Note: the PDK is modified. The flow below ran on IHP SG13G2 with a modified .lib file, in which the cells' delays, pin capacitances and power were randomly rescaled. The results are therefore not those of the original IHP SG13G2. The other PDK files (.lef, .gds, wire RC) are unchanged.

==> config.mk <==
export PLATFORM = ihp-sg13g2
export DESIGN_NAME = pit_ctrl
export DESIGN_NICKNAME = d
export VERILOG_FILES = /design/src/rtl/pit_pkg.sv /design/src/rtl/pit_rr_arb.sv /design/src/rtl/pit_ctrl.sv
export SDC_FILE = /design/constraint.sdc
export NUM_CORES = 1
export LEC_CHECK = 0
export ABC_AREA = 1
export BUFFER_PORTS_ARGS = -buffer_cell sg13g2_buf_2
export CAP_MARGIN = 20
export CELL_PAD_IN_SITES_DETAIL_PLACEMENT = 0
export CELL_PAD_IN_SITES_GLOBAL_PLACEMENT = 1
export CORE_MARGIN = 30
export CORE_UTILIZATION = 38
export CTS_CLUSTER_DIAMETER = 40
export DETAILED_ROUTE_END_ITERATION = 8
export LIB_FILES = /design/modified/sg13g2_stdcell_typ_1p20V_25C.lib
export PLACE_DENSITY_LB_ADDON = 0.1
export RECOVER_POWER = 25
export SLEW_MARGIN = 5
export SYNTH_ARGS = -nofsm -noshare
export SYNTH_HDL_FRONTEND = slang
export SYNTH_HIERARCHICAL = 1
export SYNTH_SLANG_ARGS = --single-unit
export TNS_END_PERCENT = 10
==> constraint.sdc <==
create_clock -name clk -period 1 [get_ports clk]
set_input_delay 0.1 -clock clk [delete_from_list [all_inputs] [get_ports clk]]
set_output_delay 0.1 -clock clk [all_outputs]
set_load 0.02 [all_outputs]
==> src/rtl/pit_pkg.sv <==
// Shared types and helpers for the PIT bus sequencer.
// Readback support is selected in pit_ctrl by the PIT_CTRL_READBACK_EN macro.
package pit_pkg;

    typedef enum logic [2:0] {
        IDLE,
        CW,
        CWGAP,
        B0,
        B0GAP,
        B1,
        B1GAP,
        RSP
    } pit_state_t;

    typedef enum logic {
        OP_PROGRAM  = 1'b0,
        OP_READBACK = 1'b1
    } pit_op_t;

    localparam logic [1:0] A_CTRL     = 2'b11;
    localparam logic [1:0] RL_LSB_MSB = 2'b11;
    localparam logic [1:0] RL_LATCH   = 2'b00;

    typedef struct packed {
        logic       cs;
        logic       rd;
        logic       wr;
        logic [1:0] a;
        logic [7:0] wdata;
    } pit_bus_t;

    localparam pit_bus_t BUS_IDLE = '0;

    // One strobe cycle: reads leave wdata at zero.
    function automatic pit_bus_t bus_cycle(pit_op_t op, logic [1:0] a, logic [7:0] wdata);
        pit_bus_t b;
        b    = BUS_IDLE;
        b.cs = 1'b1;
        b.a  = a;
        if (op == OP_READBACK) begin
            b.rd = 1'b1;
        end else begin
            b.wr    = 1'b1;
            b.wdata = wdata;
        end
        return b;
    endfunction

    function automatic logic [7:0] ctrl_word(pit_op_t op, logic [1:0] ch, logic [2:0] mode,
                                             logic bcd);
        if (op == OP_READBACK)
            return {ch, RL_LATCH, 4'b0000};
        else
            return {ch, RL_LSB_MSB, mode, bcd};
    endfunction

endpackage

==> src/rtl/pit_rr_arb.sv <==
// Two-requester round-robin grant; the pointer flips to the other requester
// after every accepted command.
module pit_rr_arb
    import pit_pkg::*;
(
    input  logic       clk,
    input  logic       reset,
    input  logic       en,
    input  logic [1:0] req,
    output logic [1:0] grant
);

    logic ptr;

    always_comb begin
        grant = 2'b00;
        if (en && !reset) begin
            if (ptr == 1'b0)
                grant = req[0] ? 2'b01 : (req[1] ? 2'b10 : 2'b00);
            else
                grant = req[1] ? 2'b10 : (req[0] ? 2'b01 : 2'b00);
        end
    end

    always_ff @(posedge clk) begin
        if (reset)
            ptr <= 1'b0;
        else if (grant[0])
            ptr <= 1'b1;
        else if (grant[1])
            ptr <= 1'b0;
    end

endmodule

==> src/rtl/pit_ctrl.sv <==
// Sequences program/readback commands from two requesters onto an 8254-style timer bus.
// Define PIT_CTRL_READBACK_EN to implement readback; otherwise readback completes as an error.
//
// state | meaning
// IDLE  | waiting for a request, grant is combinational
// CW    | control word write strobe
// CWGAP | GAP idle cycles after the control word
// B0    | low byte write or read strobe
// B0GAP | GAP idle cycles after the low byte
// B1    | high byte write or read strobe
// B1GAP | GAP idle cycles after the high byte
// RSP   | one-cycle completion pulse to the owner
module pit_ctrl
    import pit_pkg::*;
#(
    parameter int GAP = 1
) (
    input  logic        clk,
    input  logic        reset,
    input  logic [1:0]  req_valid,
    output logic [1:0]  req_ready,
    input  logic [1:0]  req_op,
    input  logic [3:0]  req_ch,
    input  logic [5:0]  req_mode,
    input  logic [1:0]  req_bcd,
    input  logic [31:0] req_value,
    output logic [1:0]  rsp_valid,
    output logic [15:0] rsp_data,
    output logic        rsp_err,
    output logic        busy,
    output logic        pit_cs,
    output logic        pit_rd,
    output logic        pit_wr,
    output logic [1:0]  pit_a,
    output logic [7:0]  pit_wdata,
    input  logic [7:0]  pit_rdata
);

    localparam logic [2:0] GAP_LOAD = 3'(GAP - 1);

    pit_state_t  state;
    pit_bus_t    bus_r;
    logic        owner;
    pit_op_t     op_r;
    logic [1:0]  ch_r;
    logic [15:0] value_r;
    logic [2:0]  gap_cnt;

    logic [1:0]  grant;
    logic        accept;
    logic        sel;
    pit_op_t     acc_op;
    logic [1:0]  acc_ch;
    logic [2:0]  acc_mode;
    logic        acc_bcd;
    logic [15:0] acc_value;
    logic        acc_err;

    pit_rr_arb u_arb (
        .clk   (clk),
        .reset (reset),
        .en    (state == IDLE),
        .req   (req_valid),
        .grant (grant)
    );

    assign req_ready = grant;
    assign accept    = |grant;
    assign sel       = grant[1];

    assign acc_op    = pit_op_t'(req_op[sel]);
    assign acc_ch    = sel ? req_ch[3:2]       : req_ch[1:0];
    assign acc_mode  = sel ? req_mode[5:3]     : req_mode[2:0];
    assign acc_bcd   = req_bcd[sel];
    assign acc_value = sel ? req_value[31:16]  : req_value[15:0];

`ifdef PIT_CTRL_READBACK_EN
    assign acc_err = (acc_ch == 2'd3);
`else
    assign acc_err = (acc_ch == 2'd3) || (acc_op == OP_READBACK);
`endif

    assign busy = !reset && ((state != IDLE) || accept);

    assign pit_cs    = bus_r.cs;
    assign pit_rd    = bus_r.rd;
    assign pit_wr    = bus_r.wr;
    assign pit_a     = bus_r.a;
    assign pit_wdata = bus_r.wdata;

    always_ff @(posedge clk) begin
        if (reset) begin
            state     <= IDLE;
            bus_r     <= BUS_IDLE;
            owner     <= 1'b0;
            op_r      <= OP_PROGRAM;
            ch_r      <= 2'd0;
            value_r   <= 16'd0;
            gap_cnt   <= 3'd0;
            rsp_valid <= 2'b00;
            rsp_err   <= 1'b0;
            rsp_data  <= 16'd0;
        end else begin
            rsp_valid <= 2'b00;
            rsp_err   <= 1'b0;
            case (state)
                IDLE: begin
                    if (accept) begin
                        owner    <= sel;
                        op_r     <= acc_op;
                        ch_r     <= acc_ch;
                        value_r  <= acc_value;
                        rsp_data <= 16'd0;
                        if (acc_err) begin
                            rsp_valid <= grant;
                            rsp_err   <= 1'b1;
                            state     <= RSP;
                        end else begin
                            bus_r <= bus_cycle(OP_PROGRAM, A_CTRL,
                                               ctrl_word(acc_op, acc_ch, acc_mode, acc_bcd));
                            state <= CW;
                        end
                    end
                end
                CW: begin
                    bus_r   <= BUS_IDLE;
                    gap_cnt <= GAP_LOAD;
                    state   <= CWGAP;
                end
                CWGAP: begin
                    if (gap_cnt == 3'd0) begin
                        bus_r <= bus_cycle(op_r, ch_r, value_r[7:0]);
                        state <= B0;
                    end else begin
                        gap_cnt <= gap_cnt - 3'd1;
                    end
                end
                B0: begin
                    bus_r   <= BUS_IDLE;
                    gap_cnt <= GAP_LOAD;
                    if (op_r == OP_READBACK)
                        rsp_data[7:0] <= pit_rdata;
                    state   <= B0GAP;
                end
                B0GAP: begin
                    if (gap_cnt == 3'd0) begin
                        bus_r <= bus_cycle(op_r, ch_r, value_r[15:8]);
                        state <= B1;
                    end else begin
                        gap_cnt <= gap_cnt - 3'd1;
                    end
                end
                B1: begin
                    bus_r   <= BUS_IDLE;
                    gap_cnt <= GAP_LOAD;
                    if (op_r == OP_READBACK)
                        rsp_data[15:8] <= pit_rdata;
                    state   <= B1GAP;
                end
                B1GAP: begin
                    if (gap_cnt == 3'd0) begin
                        rsp_valid <= owner ? 2'b10 : 2'b01;
                        state     <= RSP;
                    end else begin
                        gap_cnt <= gap_cnt - 3'd1;
                    end
                end
                RSP: begin
                    state <= IDLE;
                end
                default: begin
                    bus_r <= BUS_IDLE;
                    state <= IDLE;
                end
            endcase
        end
    end

endmodule

==> ihp-sg13g2_excerpts/config.mk <==
# Some lines of ihp-sg13g2/config.mk
# The design's config.mk overrides what is set with ?=.
export DONT_USE_CELLS += \
sg13g2_lgcp_1 \
sg13g2_sighold \
sg13g2_slgcp_1 \
sg13g2_dfrbp_2
export MIN_ROUTING_LAYER    ?= Metal2
export MAX_ROUTING_LAYER    ?= Metal5
==> ihp-sg13g2_excerpts/tech.lef <==
# Some lines of ihp-sg13g2/lef/sg13g2_tech.lef
LAYER Metal2
  TYPE ROUTING ;
  DIRECTION VERTICAL ;
  PITCH 0.48 ;
  WIDTH 0.20 ;
END Metal2
LAYER Metal3
  TYPE ROUTING ;
  DIRECTION HORIZONTAL ;
  PITCH 0.42 ;
  WIDTH 0.20 ;
END Metal3
LAYER Metal4
  TYPE ROUTING ;
  DIRECTION VERTICAL ;
  PITCH 0.48 ;
  WIDTH 0.20 ;
END Metal4
LAYER Metal5
  TYPE ROUTING ;
  DIRECTION HORIZONTAL ;
  PITCH 0.42 ;
  WIDTH 0.20 ;
END Metal5
# Some lines of ihp-sg13g2/lef/sg13g2_stdcell.lef
SITE CoreSite
  CLASS CORE ;
  SIZE 0.48 BY 3.78 ;
END CoreSite
==> ihp-sg13g2_excerpts/setRC.tcl <==
# Some lines of ihp-sg13g2/setRC.tcl
# Resistance in kohm and capacitance in pF, per um of wire. Final timing uses extracted values instead.
set_layer_rc -layer Metal2 -resistance 2.53519E-03 -capacitance 1.69121E-04
set_layer_rc -layer Metal3 -resistance 1.54329E-03 -capacitance 1.82832E-04
set_layer_rc -layer Metal4 -resistance 6.31424E-04 -capacitance 1.66454E-04
set_layer_rc -layer Metal5 -resistance 6.84051E-04 -capacitance 8.57431E-05
set_wire_rc -signal -resistance 2.07259E-03 -capacitance 1.73072E-04
set_wire_rc -clock -resistance 2.48603E-03 -capacitance 1.44812E-04
==> ihp-sg13g2_excerpts/modified/cells.lib <==
/* Modified .lib (not the original IHP SG13G2 values) */
/* An excerpt, not the whole library; the values are the modified ones that the flow read. It holds,
   for a selection of cell families, the type with the most instances after synthesis. It also
   covers part of the worst setup path after layout. Some of that path's arcs have their delay
   table, with only the index points near the path's slews and loads. Where several tables fit an
   arc's edges, the slowest sets its delay; tables that set no delay on this path are left out. The
   other tables are samples, cut to their first index points. Everything else is left out. */
/* /design/modified/sg13g2_stdcell_typ_1p20V_25C.lib (modified) */
library (sg13g2_stdcell_typ_1p20V_25C) {
  delay_model : table_lookup;
  capacitive_load_unit (1,pf);
  leakage_power_unit : "1pW";
  time_unit : "1ns";
  voltage_unit : "1V";
  nom_voltage : 1.2;
  power_lut_template (POWER_7x7ds1) {
    variable_1 : input_transition_time;
    variable_2 : total_output_net_capacitance;
  }
  lu_table_template (TIMING_DELAY_7x7ds1) {
    variable_1 : input_net_transition;
    variable_2 : total_output_net_capacitance;
  }
  power_lut_template (passive_POWER_7x1ds1) {
    variable_1 : input_transition_time;
  }
  cell (sg13g2_a21oi_1) {
    area : 9.072;
    cell_leakage_power : 85.8578;
    pin (Y) {
      direction : "output";
      function : "!((A1*A2)+B1)";
      timing () {
        related_pin : "B1";
        timing_sense : negative_unate;
        timing_type : combinational;
        when : "(A1 * !A2)";
        cell_rise (TIMING_DELAY_7x7ds1) {
          index_1 ("0.0186, 0.0966");
          index_2 ("0.001, 0.0234");
          values ( \
            "0.0287637, 0.115623", \
            "0.0464582, 0.138527" \
          );
        }
      }
      internal_power () {
        related_pin : "B1";
        rise_power (POWER_7x7ds1) {
          index_1 ("0.0186, 0.0966");
          index_2 ("0.001, 0.0234");
          values ( \
            "0.00209454, 0.00251245", \
            "0.00203902, 0.00228001" \
          );
        }
      }
    }
    pin (A1) {
      direction : "input";
      capacitance : 0.00283308;
    }
    pin (A2) {
      direction : "input";
      capacitance : 0.00286652;
    }
    pin (B1) {
      direction : "input";
      capacitance : 0.00270559;
    }
  }
  cell (sg13g2_buf_1) {
    area : 7.2576;
    pin (X) {
      direction : "output";
      function : "A";
      timing () {
        related_pin : "A";
        timing_sense : positive_unate;
        timing_type : combinational;
        cell_rise (TIMING_DELAY_7x7ds1) {
          index_1 ("0.0186, 0.0966");
          index_2 ("0.0234, 0.039");
          values ( \
            "0.092252, 0.127113", \
            "0.119382, 0.1543" \
          );
        }
      }
    }
    pin (A) {
      direction : "input";
      capacitance : 0.00181071;
    }
  }
  cell (sg13g2_buf_8) {
    area : 23.5872;
    cell_leakage_power : 955.912;
    pin (X) {
      direction : "output";
      function : "A";
    }
    pin (A) {
      direction : "input";
      capacitance : 0.00685262;
    }
  }
  cell (sg13g2_dfrbpq_1) {
    area : 48.9888;
    cell_leakage_power : 587.093;
    pin (Q) {
      direction : "output";
      function : "IQ";
      timing () {
        related_pin : "CLK";
        timing_sense : non_unate;
        timing_type : rising_edge;
        cell_fall (TIMING_DELAY_7x7ds1) {
          index_1 ("0.0186, 0.0966");
          index_2 ("0.001, 0.0234");
          values ( \
            "0.0879424, 0.119197", \
            "0.10938, 0.140706" \
          );
        }
      }
    }
    pin (CLK) {
      direction : "input";
      capacitance : 0.00224344;
      internal_power () {
        rise_power (passive_POWER_7x1ds1) {
          index_1 ("0.0186, 0.0966, 0.174");
          values ( \
            "0.0101631, 0.00980766, 0.00983195" \
          );
        }
      }
    }
    pin (D) {
      direction : "input";
      capacitance : 0.00114989;
    }
    pin (RESET_B) {
      direction : "input";
      capacitance : 0.00412019;
    }
    ff (IQ,IQN) {
      clear : "RESET_B'";
      clocked_on : "CLK";
      next_state : "D";
    }
  }
  cell (sg13g2_inv_1) {
    area : 5.4432;
    cell_leakage_power : 55.4428;
    pin (Y) {
      direction : "output";
      function : "!(A)";
    }
    pin (A) {
      direction : "input";
      capacitance : 0.00197854;
    }
  }
  cell (sg13g2_inv_2) {
    area : 7.2576;
    pin (Y) {
      direction : "output";
      function : "!(A)";
      timing () {
        related_pin : "A";
        timing_sense : negative_unate;
        timing_type : combinational;
        cell_rise (TIMING_DELAY_7x7ds1) {
          index_1 ("0.0186, 0.0966");
          index_2 ("0.001, 0.0468, 0.078");
          values ( \
            "0.0135902, 0.0640696, 0.0969372", \
            "0.0255843, 0.0963042, 0.13049" \
          );
        }
      }
    }
    pin (A) {
      direction : "input";
      capacitance : 0.00391567;
    }
  }
  cell (sg13g2_mux2_1) {
    area : 18.144;
    cell_leakage_power : 241.412;
    pin (X) {
      direction : "output";
      function : "(!S*A0)+(S*A1)";
      timing () {
        related_pin : "A0";
        timing_sense : positive_unate;
        timing_type : combinational;
        cell_rise (TIMING_DELAY_7x7ds1) {
          index_1 ("0.0186, 0.0966");
          index_2 ("0.001, 0.0234, 0.039");
          values ( \
            "0.0598771, 0.1134, 0.147043", \
            "0.0867929, 0.140568, 0.174284" \
          );
        }
      }
    }
    pin (A0) {
      direction : "input";
      capacitance : 0.00283616;
    }
    pin (A1) {
      direction : "input";
      capacitance : 0.0029423;
    }
    pin (S) {
      direction : "input";
      capacitance : 0.00515132;
    }
  }
  cell (sg13g2_nand2_1) {
    area : 7.2576;
    cell_leakage_power : 78.8082;
    pin (Y) {
      direction : "output";
      function : "!(A*B)";
      internal_power () {
        related_pin : "B";
        rise_power (POWER_7x7ds1) {
          index_1 ("0.0186, 0.0966");
          index_2 ("0.001, 0.0234");
          values ( \
            "0.00153452, 0.00165058", \
            "0.00141451, 0.0015435" \
          );
        }
      }
    }
    pin (A) {
      direction : "input";
      capacitance : 0.00230874;
    }
    pin (B) {
      direction : "input";
      capacitance : 0.0023825;
    }
  }
  cell (sg13g2_nand2_2) {
    area : 10.8864;
    pin (Y) {
      direction : "output";
      function : "!(A*B)";
      timing () {
        related_pin : "A";
        timing_sense : negative_unate;
        timing_type : combinational;
        cell_fall (TIMING_DELAY_7x7ds1) {
          index_1 ("0.0186, 0.0966, 0.174");
          index_2 ("0.001, 0.0468");
          values ( \
            "0.0166554, 0.0770922", \
            "0.0291985, 0.101931", \
            "0.0362756, 0.123506" \
          );
        }
      }
    }
    pin (A) {
      direction : "input";
      capacitance : 0.0044733;
    }
    pin (B) {
      direction : "input";
      capacitance : 0.0045705;
    }
  }
  cell (sg13g2_nor2_2) {
    area : 10.8864;
    cell_leakage_power : 207.326;
    pin (Y) {
      direction : "output";
      function : "!(A+B)";
      timing () {
        related_pin : "A";
        timing_sense : negative_unate;
        timing_type : combinational;
        cell_rise (TIMING_DELAY_7x7ds1) {
          index_1 ("0.0186, 0.0966");
          index_2 ("0.001, 0.0234");
          values ( \
            "0.0354551, 0.0955827", \
            "0.0564553, 0.123208" \
          );
        }
      }
    }
    pin (A) {
      direction : "input";
      capacitance : 0.00400429;
    }
    pin (B) {
      direction : "input";
      capacitance : 0.00386698;
    }
  }
  cell (sg13g2_o21ai_1) {
    area : 9.072;
    cell_leakage_power : 121.574;
    pin (Y) {
      direction : "output";
      function : "!((A1+A2)*B1)";
      timing () {
        related_pin : "A2";
        timing_sense : negative_unate;
        timing_type : combinational;
        cell_fall (TIMING_DELAY_7x7ds1) {
          index_1 ("0.0186, 0.0966, 0.174, 0.3294");
          index_2 ("0.001, 0.0234");
          values ( \
            "0.0338173, 0.114959", \
            "0.0538064, 0.145117", \
            "0.0647333, 0.169981", \
            "0.0776595, 0.21002" \
          );
        }
      }
    }
    pin (A1) {
      direction : "input";
      capacitance : 0.00340527;
    }
    pin (A2) {
      direction : "input";
      capacitance : 0.00337401;
    }
    pin (B1) {
      direction : "input";
      capacitance : 0.00324173;
    }
  }
  cell (sg13g2_tiehi) {
    area : 7.2576;
    cell_leakage_power : 52.2595;
    pin (L_HI) {
      direction : "output";
      function : "1";
    }
  }
}
Results with the modified .lib:
* Yosys cells after proc, flatten, opt, wreduce, memory -nomap -nowiden
Cells that the tools add are included.
Word-level totals: output and inout port bits 35, bits of input ports 58, logic and storage cells 102, register bits 59
Cells by class: $lt $le $gt $ge 1, bitwise logic cells 2, muxes and demuxes 43, eq/ne operators 16, reductions and logical operators 23, add/subtract/negate cells 1
Operator list (count):
- two-way mux 13 bit | 4
- one-hot mux 13 bit (4 select lines) | 1
- two-way mux 16 bit | 2
- one-hot mux 8 bit (2 select lines) | 2
- two-way mux 8 bit | 3
- one-hot mux 3 bit (8 select lines) | 1
- two-way mux 3 bit | 7
- two-way mux 2 bit | 10
- inequality test 2 bit (second input constant) | 8
- == test 3 bit (second input constant) | 4
- two-way mux 1 bit | 10
- OR reduction 3 bit | 3
- nonzero test 2 bit | 4
- == test 3 x 2 -> 1 bit (second input constant) | 2
- logical NOT 3 bit | 2
- two-way mux 6 bit | 1
- one-hot mux 3 bit (2 select lines) | 1
- AND reduction 3 bit | 2
- AND reduction 5 bit | 1
- one-hot mux 2 bit (2 select lines) | 1
- AND reduction 2 bit | 2
- AND reduction 4 bit | 1
- nonzero test 4 bit | 1
- == test 3 x 1 -> 1 bit (second input constant) | 1
- 9 further kinds | 12

* Depth between registers and ports, before layout
depth after elaboration 10, gate-level depth with buffers 20, depth with buffers taken out 17

* By module
The synthesis kept the hierarchy.
Modules (own cells, without submodules):
- pit_ctrl | seq. area each 2841.4 um2, cells an instance 406, times used 1, area an instance 6029.3 um2
- pit_rr_arb | seq. area each 49.0 um2, cells an instance 16, times used 1, area an instance 161.5 um2

* Worst setup path before layout
OpenSTA, ideal clock, no wires.
path kind reg2reg, start register state[0], end register bus_r (netlist bit pit_a[0]), path slack -13 ps, buffers on the path 3, arrival time 947 ps, stages on the path, launching flop included 21, data required time 934 ps, period minus slack after synthesis 1013 ps, path through dfrbpq_1 > nor2_2 > nand2_1 > inv_1 > buf_2 > nand2_2 > inv_2 > nand3_1 > inv_1 > buf_8 > inv_8 > nand2_2 > nand2_2 > nand2_2 > nand2_1 > nand2_2 > nand3_1 > buf_8 > nand2b_2 > inv_2 > nor2_2
On the way: word-level cells in the longest chain between the ends 8, elaborated cells between the ends (all ways) 22
RTL lines:
- start, declared | line pit_ctrl.sv:41 | pit_state_t state;
- start signal, assigned | line pit_ctrl.sv:93 | state <= IDLE;
- start signal, assigned | line pit_ctrl.sv:117 | state <= RSP;
- start signal, assigned | line pit_ctrl.sv:121 | state <= CW;
- logical NOT 3 bit * | line pit_ctrl.sv:62 | .en (state == IDLE),
- logical AND 1 bit * | line pit_rr_arb.sv:17 | if (en && !reset) begin
- two-way mux 2 bit * | line pit_rr_arb.sv:17
- via req_ready[1] | line pit_ctrl.sv:21 | output logic [1:0] req_ready,
- two-way mux 2 bit / two-way mux 1 bit (equally long branches) | line pit_ctrl.sv:72, pit_ctrl.sv:71
- == test 2 bit / two-way mux 1 bit (equally long branches) | line pit_ctrl.sv:80, pit_ctrl.sv:71
- logical OR 1 bit | line pit_ctrl.sv:80 | assign acc_err = (acc_ch == 2'd3) || (acc_op == OP_READBACK);
- inequality test 2 bit (no line)
- AND reduction 5 bit (no line) *
- end signal, assigned | line pit_ctrl.sv:119 | bus_r <= bus_cycle(OP_PROGRAM, A_CTRL,
- end signal, assigned | line pit_ctrl.sv:132 | bus_r <= bus_cycle(op_r, ch_r, value_r[7:0]);
- end signal, assigned | line pit_ctrl.sv:147 | bus_r <= bus_cycle(op_r, ch_r, value_r[15:8]);
- end, declared | line pit_ctrl.sv:42 | pit_bus_t bus_r;
Mark *: on every way through the listed nets, which the timed path passes. The rest lies on a longest branch. The select of a mux whose other input is x is not followed. A chain may end at the register's enable or synchronous reset.

* Worst setup path in the final report
start register state[0], end register value_r[11]
On the way: word-level cells in the longest chain between the ends 5, elaborated cells between the ends (all ways) 6
RTL lines:
- logical NOT 3 bit * | line pit_ctrl.sv:62, pit_ctrl.sv:106
- logical AND 1 bit | line pit_rr_arb.sv:17
- two-way mux 2 bit | line pit_rr_arb.sv:17
- OR reduction 2 bit | line pit_ctrl.sv:68 | assign accept = |grant;
- AND reduction 2 bit (no line)
- end signal, assigned | line pit_ctrl.sv:112 | value_r <= acc_value;
- end, declared | line pit_ctrl.sv:46 | logic [15:0] value_r;
Every way passes the cells marked *; elsewhere a longest branch is shown, timed or not.

* Use of the excerpt's cells after synthesis
Instances and area:
- nand2_1 | count 87, area of all instances 631.4 um2
- dfrbpq_1 | count 59, area of all instances 2890.3 um2
- inv_1 | count 57, area of all instances 310.3 um2
- a21oi_1 | count 44, area of all instances 399.2 um2
- nand2_2 | count 29, area of all instances 315.7 um2
- o21ai_1 | count 20, area of all instances 181.4 um2
- nor2_2 | count 19, area of all instances 206.8 um2
- mux2_1 | count 16, area of all instances 290.3 um2
- buf_8 | count 7, area of all instances 165.1 um2
- buf_1 | count 5, area of all instances 36.3 um2
- inv_2 | count 5, area of all instances 36.3 um2
- tiehi | count 2, area of all instances 14.5 um2
- other types (11) | count 72, area of all instances 713.1 um2
- all cells | count 422, area of all instances 6190.7 um2

* Cell delays on the worst setup path of the routed design
Extracted parasitics: loads include the wires, and delays are computed at the effective capacitance, not at the whole load.
Start of the path: path kind reg2reg, clock arrival at the launching flip-flop 0.2286 ns
Arc by arc:
- dfrbpq_1 | timing arc CLK -> Q, edge in and out rise -> fall, input wire delay 0.0000 ns, input transition 0.0229 ns, output load 0.0068 pF, cell delay 0.0972 ns, arrival at the output 0.3258 ns
- nor2_2 | timing arc A -> Y, edge in and out fall -> rise, input wire delay 0.0000 ns, input transition 0.0172 ns, output load 0.0075 pF, cell delay 0.0525 ns, arrival at the output 0.3784 ns
- nand2_2 | timing arc A -> Y, edge in and out rise -> fall, input wire delay 0.0001 ns, input transition 0.0425 ns, output load 0.0067 pF, cell delay 0.0284 ns, arrival at the output 0.4068 ns
- inv_1 | timing arc A -> Y, edge in and out fall -> rise, input wire delay 0.0000 ns, input transition 0.0213 ns, output load 0.0080 pF, cell delay 0.0316 ns, arrival at the output 0.4385 ns
- nand2_2 | timing arc B -> Y, edge in and out rise -> fall, input wire delay 0.0000 ns, input transition 0.0300 ns, output load 0.0042 pF, cell delay 0.0264 ns, arrival at the output 0.4650 ns
- inv_2 | timing arc A -> Y, edge in and out fall -> rise, input wire delay 0.0000 ns, input transition 0.0152 ns, output load 0.0082 pF, cell delay 0.0208 ns, arrival at the output 0.4858 ns
- nand3_1 | timing arc A -> Y, edge in and out rise -> fall, input wire delay 0.0001 ns, input transition 0.0172 ns, output load 0.0113 pF, cell delay 0.0637 ns, arrival at the output 0.5495 ns
- inv_4 | timing arc A -> Y, edge in and out fall -> rise, input wire delay 0.0000 ns, input transition 0.0675 ns, output load 0.0374 pF, cell delay 0.0449 ns, arrival at the output 0.5945 ns
- nor2_2 | timing arc A -> Y, edge in and out rise -> fall, input wire delay 0.0002 ns, input transition 0.0396 ns, output load 0.0100 pF, cell delay 0.0387 ns, arrival at the output 0.6334 ns
- nor2_1 | timing arc A -> Y, edge in and out fall -> rise, input wire delay 0.0001 ns, input transition 0.0264 ns, output load 0.0125 pF, cell delay 0.1008 ns, arrival at the output 0.7342 ns
- buf_2 | timing arc A -> X, edge in and out rise -> rise, input wire delay 0.0002 ns, input transition 0.1079 ns, output load 0.0308 pF, cell delay 0.1145 ns, arrival at the output 0.8489 ns
- buf_1 | timing arc A -> X, edge in and out rise -> rise, input wire delay 0.0006 ns, input transition 0.0589 ns, output load 0.0283 pF, cell delay 0.1170 ns, arrival at the output 0.9665 ns
- o21ai_1 | timing arc A2 -> Y, edge in and out rise -> fall, input wire delay 0.0002 ns, input transition 0.0970 ns, output load 0.0049 pF, cell delay 0.0697 ns, arrival at the output 1.0365 ns
- a21oi_1 | timing arc B1 -> Y, edge in and out fall -> rise, input wire delay 0.0001 ns, input transition 0.0414 ns, output load 0.0019 pF, cell delay 0.0376 ns, arrival at the output 1.0742 ns
At the end point: arrival time 1.0742 ns, data required time 1.1698 ns, path slack 0.0956 ns

Results with the modified .lib:
==> results_dict.tcl <==
set metrics [dict create \
    drc 0 \
    final_cell_mix "nand2_1 (86), buf_2 (83), dfrbpq_1 (59), tiehi (59), inv_1 (55)" \
    clockRootBuffer "buf_4" \
    hp-class "primary input to flop" \
    fin_util 0.5068 \
    grt_start_max_net_pins 17 \
    htreeDepth 4 \
    grt_pass1_wl_um 21510 \
    worst_ep_arrival_time_ns 1.07 \
    drv_slew 0 \
    drive_gt1_frac 0.2653 \
    pre_cts_slack_ns 0.04561 \
    fin_crit_sh 0.9044 \
    synth-seq-cells 59 \
    ctsLongestPathBuffers 2 \
    die_w_um 187.6 \
    fin_worst_skew_ns 0.008829 \
    multi_input_area_um2 2625 \
    dr.pass1.iters 4 \
    drv_cap 0 \
    syn_inst 422 \
    max_freq_mhz 1106 \
    ys_types 23 \
    fin_setup_tns_ns 0 \
    die-area_um2 35210 \
    ant_nets 0 \
    start_util 0.3902 \
    r2r_cells 13 \
    io_buffer_count 92 \
    violations "max-fanout violations" \
    place.gp.congestion 0.5327 \
    cts_tree "built" \
    whs_ns 0.01949 \
    area_growth_pct 29.89 \
    ys_seq_area_frac 0.4669 \
    drv_fanout 1 \
    num-nets-final 677 \
    criticalPathCategory "flop to flop" \
    max-slew-margin-rel 0.9476 \
    worst-path-max-fanout 8 \
    die_y_um 187.6 \
    clk_latency_ns 0.24 \
    diodes 0 \
    dr.first_iter.drc_count 82 \
    cp_slowest_cell "buf_1" \
    swShare 0.2762 \
    antenna_found_initial 0 \
    crit_chain "nor2_2, nand2_2, inv_1, nand2_2, inv_2, nand3_1, inv_4, nor2_2, nor2_1, buf_2, buf_1, o21ai_1, a21oi_1" \
    path_depth 13 \
    setup_viol 0 \
    synth_area_per_cell_um2 14.67 \
    grt_util_all_layers 0.05467 \
    clk_pin_slew_ns 0.02 \
    seq_area_um2 2890 \
    drt_wl_total_um 14020 \
    hold_depth 4 \
    num_tap_cells 0 \
    powerDensity_nw_per_um2 948.7 \
    rsz0062_at_grt "yes" \
    fillers 994 \
    coreArea_um2 15870 \
    tightestPinTransition_ns 0.1313 \
    layout_commonest_cell "nand2_1" \
    status "complete, but fails checks" \
    vias_per_cell 4.897 \
    grt_pass1_vias 3275 \
    yosysWarnings 4 \
    vias 3046 \
    hold_violations 0 \
    synth_area_um2 6191 \
    pin_count 93 \
    overflow 0 \
    critical_path.top_delay_family "buffers and inverters" \
    clock_sinks 59 \
    crit_path_start_kind "flop" \
    cts_buffers 17 \
    ir_drop_mv 27.37 \
    placementRows 33 \
    power_frac_clock 0.236 \
    seq_power_share 0.469 \
    fin_ws_ns 0.09565 \
    power_leakage_nw 493.8 \
    critPathRequiredTime_ns 1.17 \
    switchingPower_mw 2.107 \
    post_drt_wl_per_cell_um 22.54 \
    p_int_mw 5.522 \
    path_buf_inv 5 \
    worstSetupEndpointType "flop" \
    max_stage_delay_ns 0.12 \
    dp.final_hpwl_um 11550 \
    pwr-share-comb 0.295 \
    layout_min_cycle_time_ns 0.9044 \
]
area by class of cell:
cell class	count	area share
Clock buffer	22	0.05438
Inverter	66	0.05032
Multi-Input combinational cell	276	0.3265
Sequential cell	59	0.3594
Tie cell	59	0.05325
Timing Repair Buffer	140	0.1561
power by group through the flow:
stage	sequential [mW]	clock (mW)	combinational [mW]
floorplan	3.68	0	1.61
global placement	3.60	0	2.23
detailed placement	3.61	0	2.25
CTS	3.59	1.87	2.28
global route	3.61	1.97	2.57
finish	3.58	1.80	2.25
state kept, by name, indices dropped and copies added (netlist names), 2 cells and up:
| register | cells |
|---|---|
| rsp_data | 16 |
| value_r | 16 |
| pit_wdata | 8 |
| gap_cnt | 3 |
| state | 3 |
| ch_r | 2 |
| pit_a | 2 |
| rsp_valid | 2 |
worst reg2reg max path: cells and delay by family (launching register included):
kind            cells  stage delay, ns
buf+inv             5            0.32
flops               1            0.10
compound gates      2            0.11
simple gates        6            0.31
through the flow:
step | area, um2 | std cells | power [mW]
global placement | 7446 | 588 | 5.836
finish | 8041 | 622 | 7.629
detailed placement | 7446 | 588 | 5.856
floorplan | 6606 | 479 | 5.291
CTS | 8031 | 619 | 7.733
global route | 8041 | 622 | 8.155
synthesized netlist by cell type, drive strengths merged:
| master | n | share of area |
|---|---|---|
| a21oi | 44 | 0.064 |
| buf | 19 | 0.044 |
| dfrbpq | 59 | 0.47 |
| inv | 66 | 0.064 |
| mux2 | 16 | 0.047 |
| nand2 | 116 | 0.15 |
| nand2b | 11 | 0.019 |
| nand3 | 25 | 0.037 |
| nand3b | 1 | 0.0021 |
| nand4 | 17 | 0.030 |
| nor2 | 25 | 0.040 |
| nor3 | 1 | 0.0015 |
| o21ai | 20 | 0.029 |
| tiehi | 2 | 0.0023 |
routing by layer:
metal | GRT usage | wire length, um | part of all wire | vias to the layer above
Metal5 | 0 | 0 | 0 | -
Metal4 | 0.0001240 | 120 | 0.0086 | 0
Metal3 | 0.09131 | 6490 | 0.46 | 38
Metal2 | 0.1315 | 7406 | 0.53 | 1281
Metal1 | - | - | - | 1727
cells by family after synthesis:
| kind of cell | Yosys count | synth area share |
|---|---|---|
| buffers and inverters | 85 | 0.1079 |
| flip-flops | 59 | 0.4669 |
| other | 2 | 0.002345 |
| multiplexers | 16 | 0.04689 |
| AND/OR/NAND/NOR | 196 | 0.2822 |
| AO/OA/AOI/OAI | 64 | 0.09379 |
worst paths after layout:
kind / startpoint / slack, ns / endpoint
max: state[0]$_SDFFE_PP0P_ / 0.1 / value_r[11]$_SDFFE_PP0P_
min reg2reg: gap_cnt[2]$_SDFFE_PP0P_ / 0.15 / gap_cnt[2]$_SDFFE_PP0P_
max reg2reg: state[0]$_SDFFE_PP0P_ / 0.1 / value_r[11]$_SDFFE_PP0P_
min: req_valid[1] / 0.02 / u_arb/ptr$_SDFFE_PP0P_
repair_timing:
action	4_1_cts	5_1_grt
hold buffers	9	0
setup endpoints to repair	0	30
hold endpoints to repair	17	0
setup buffers	0	3
resized for setup	0	5
Note: power is estimated with default switching activity, not from simulation.
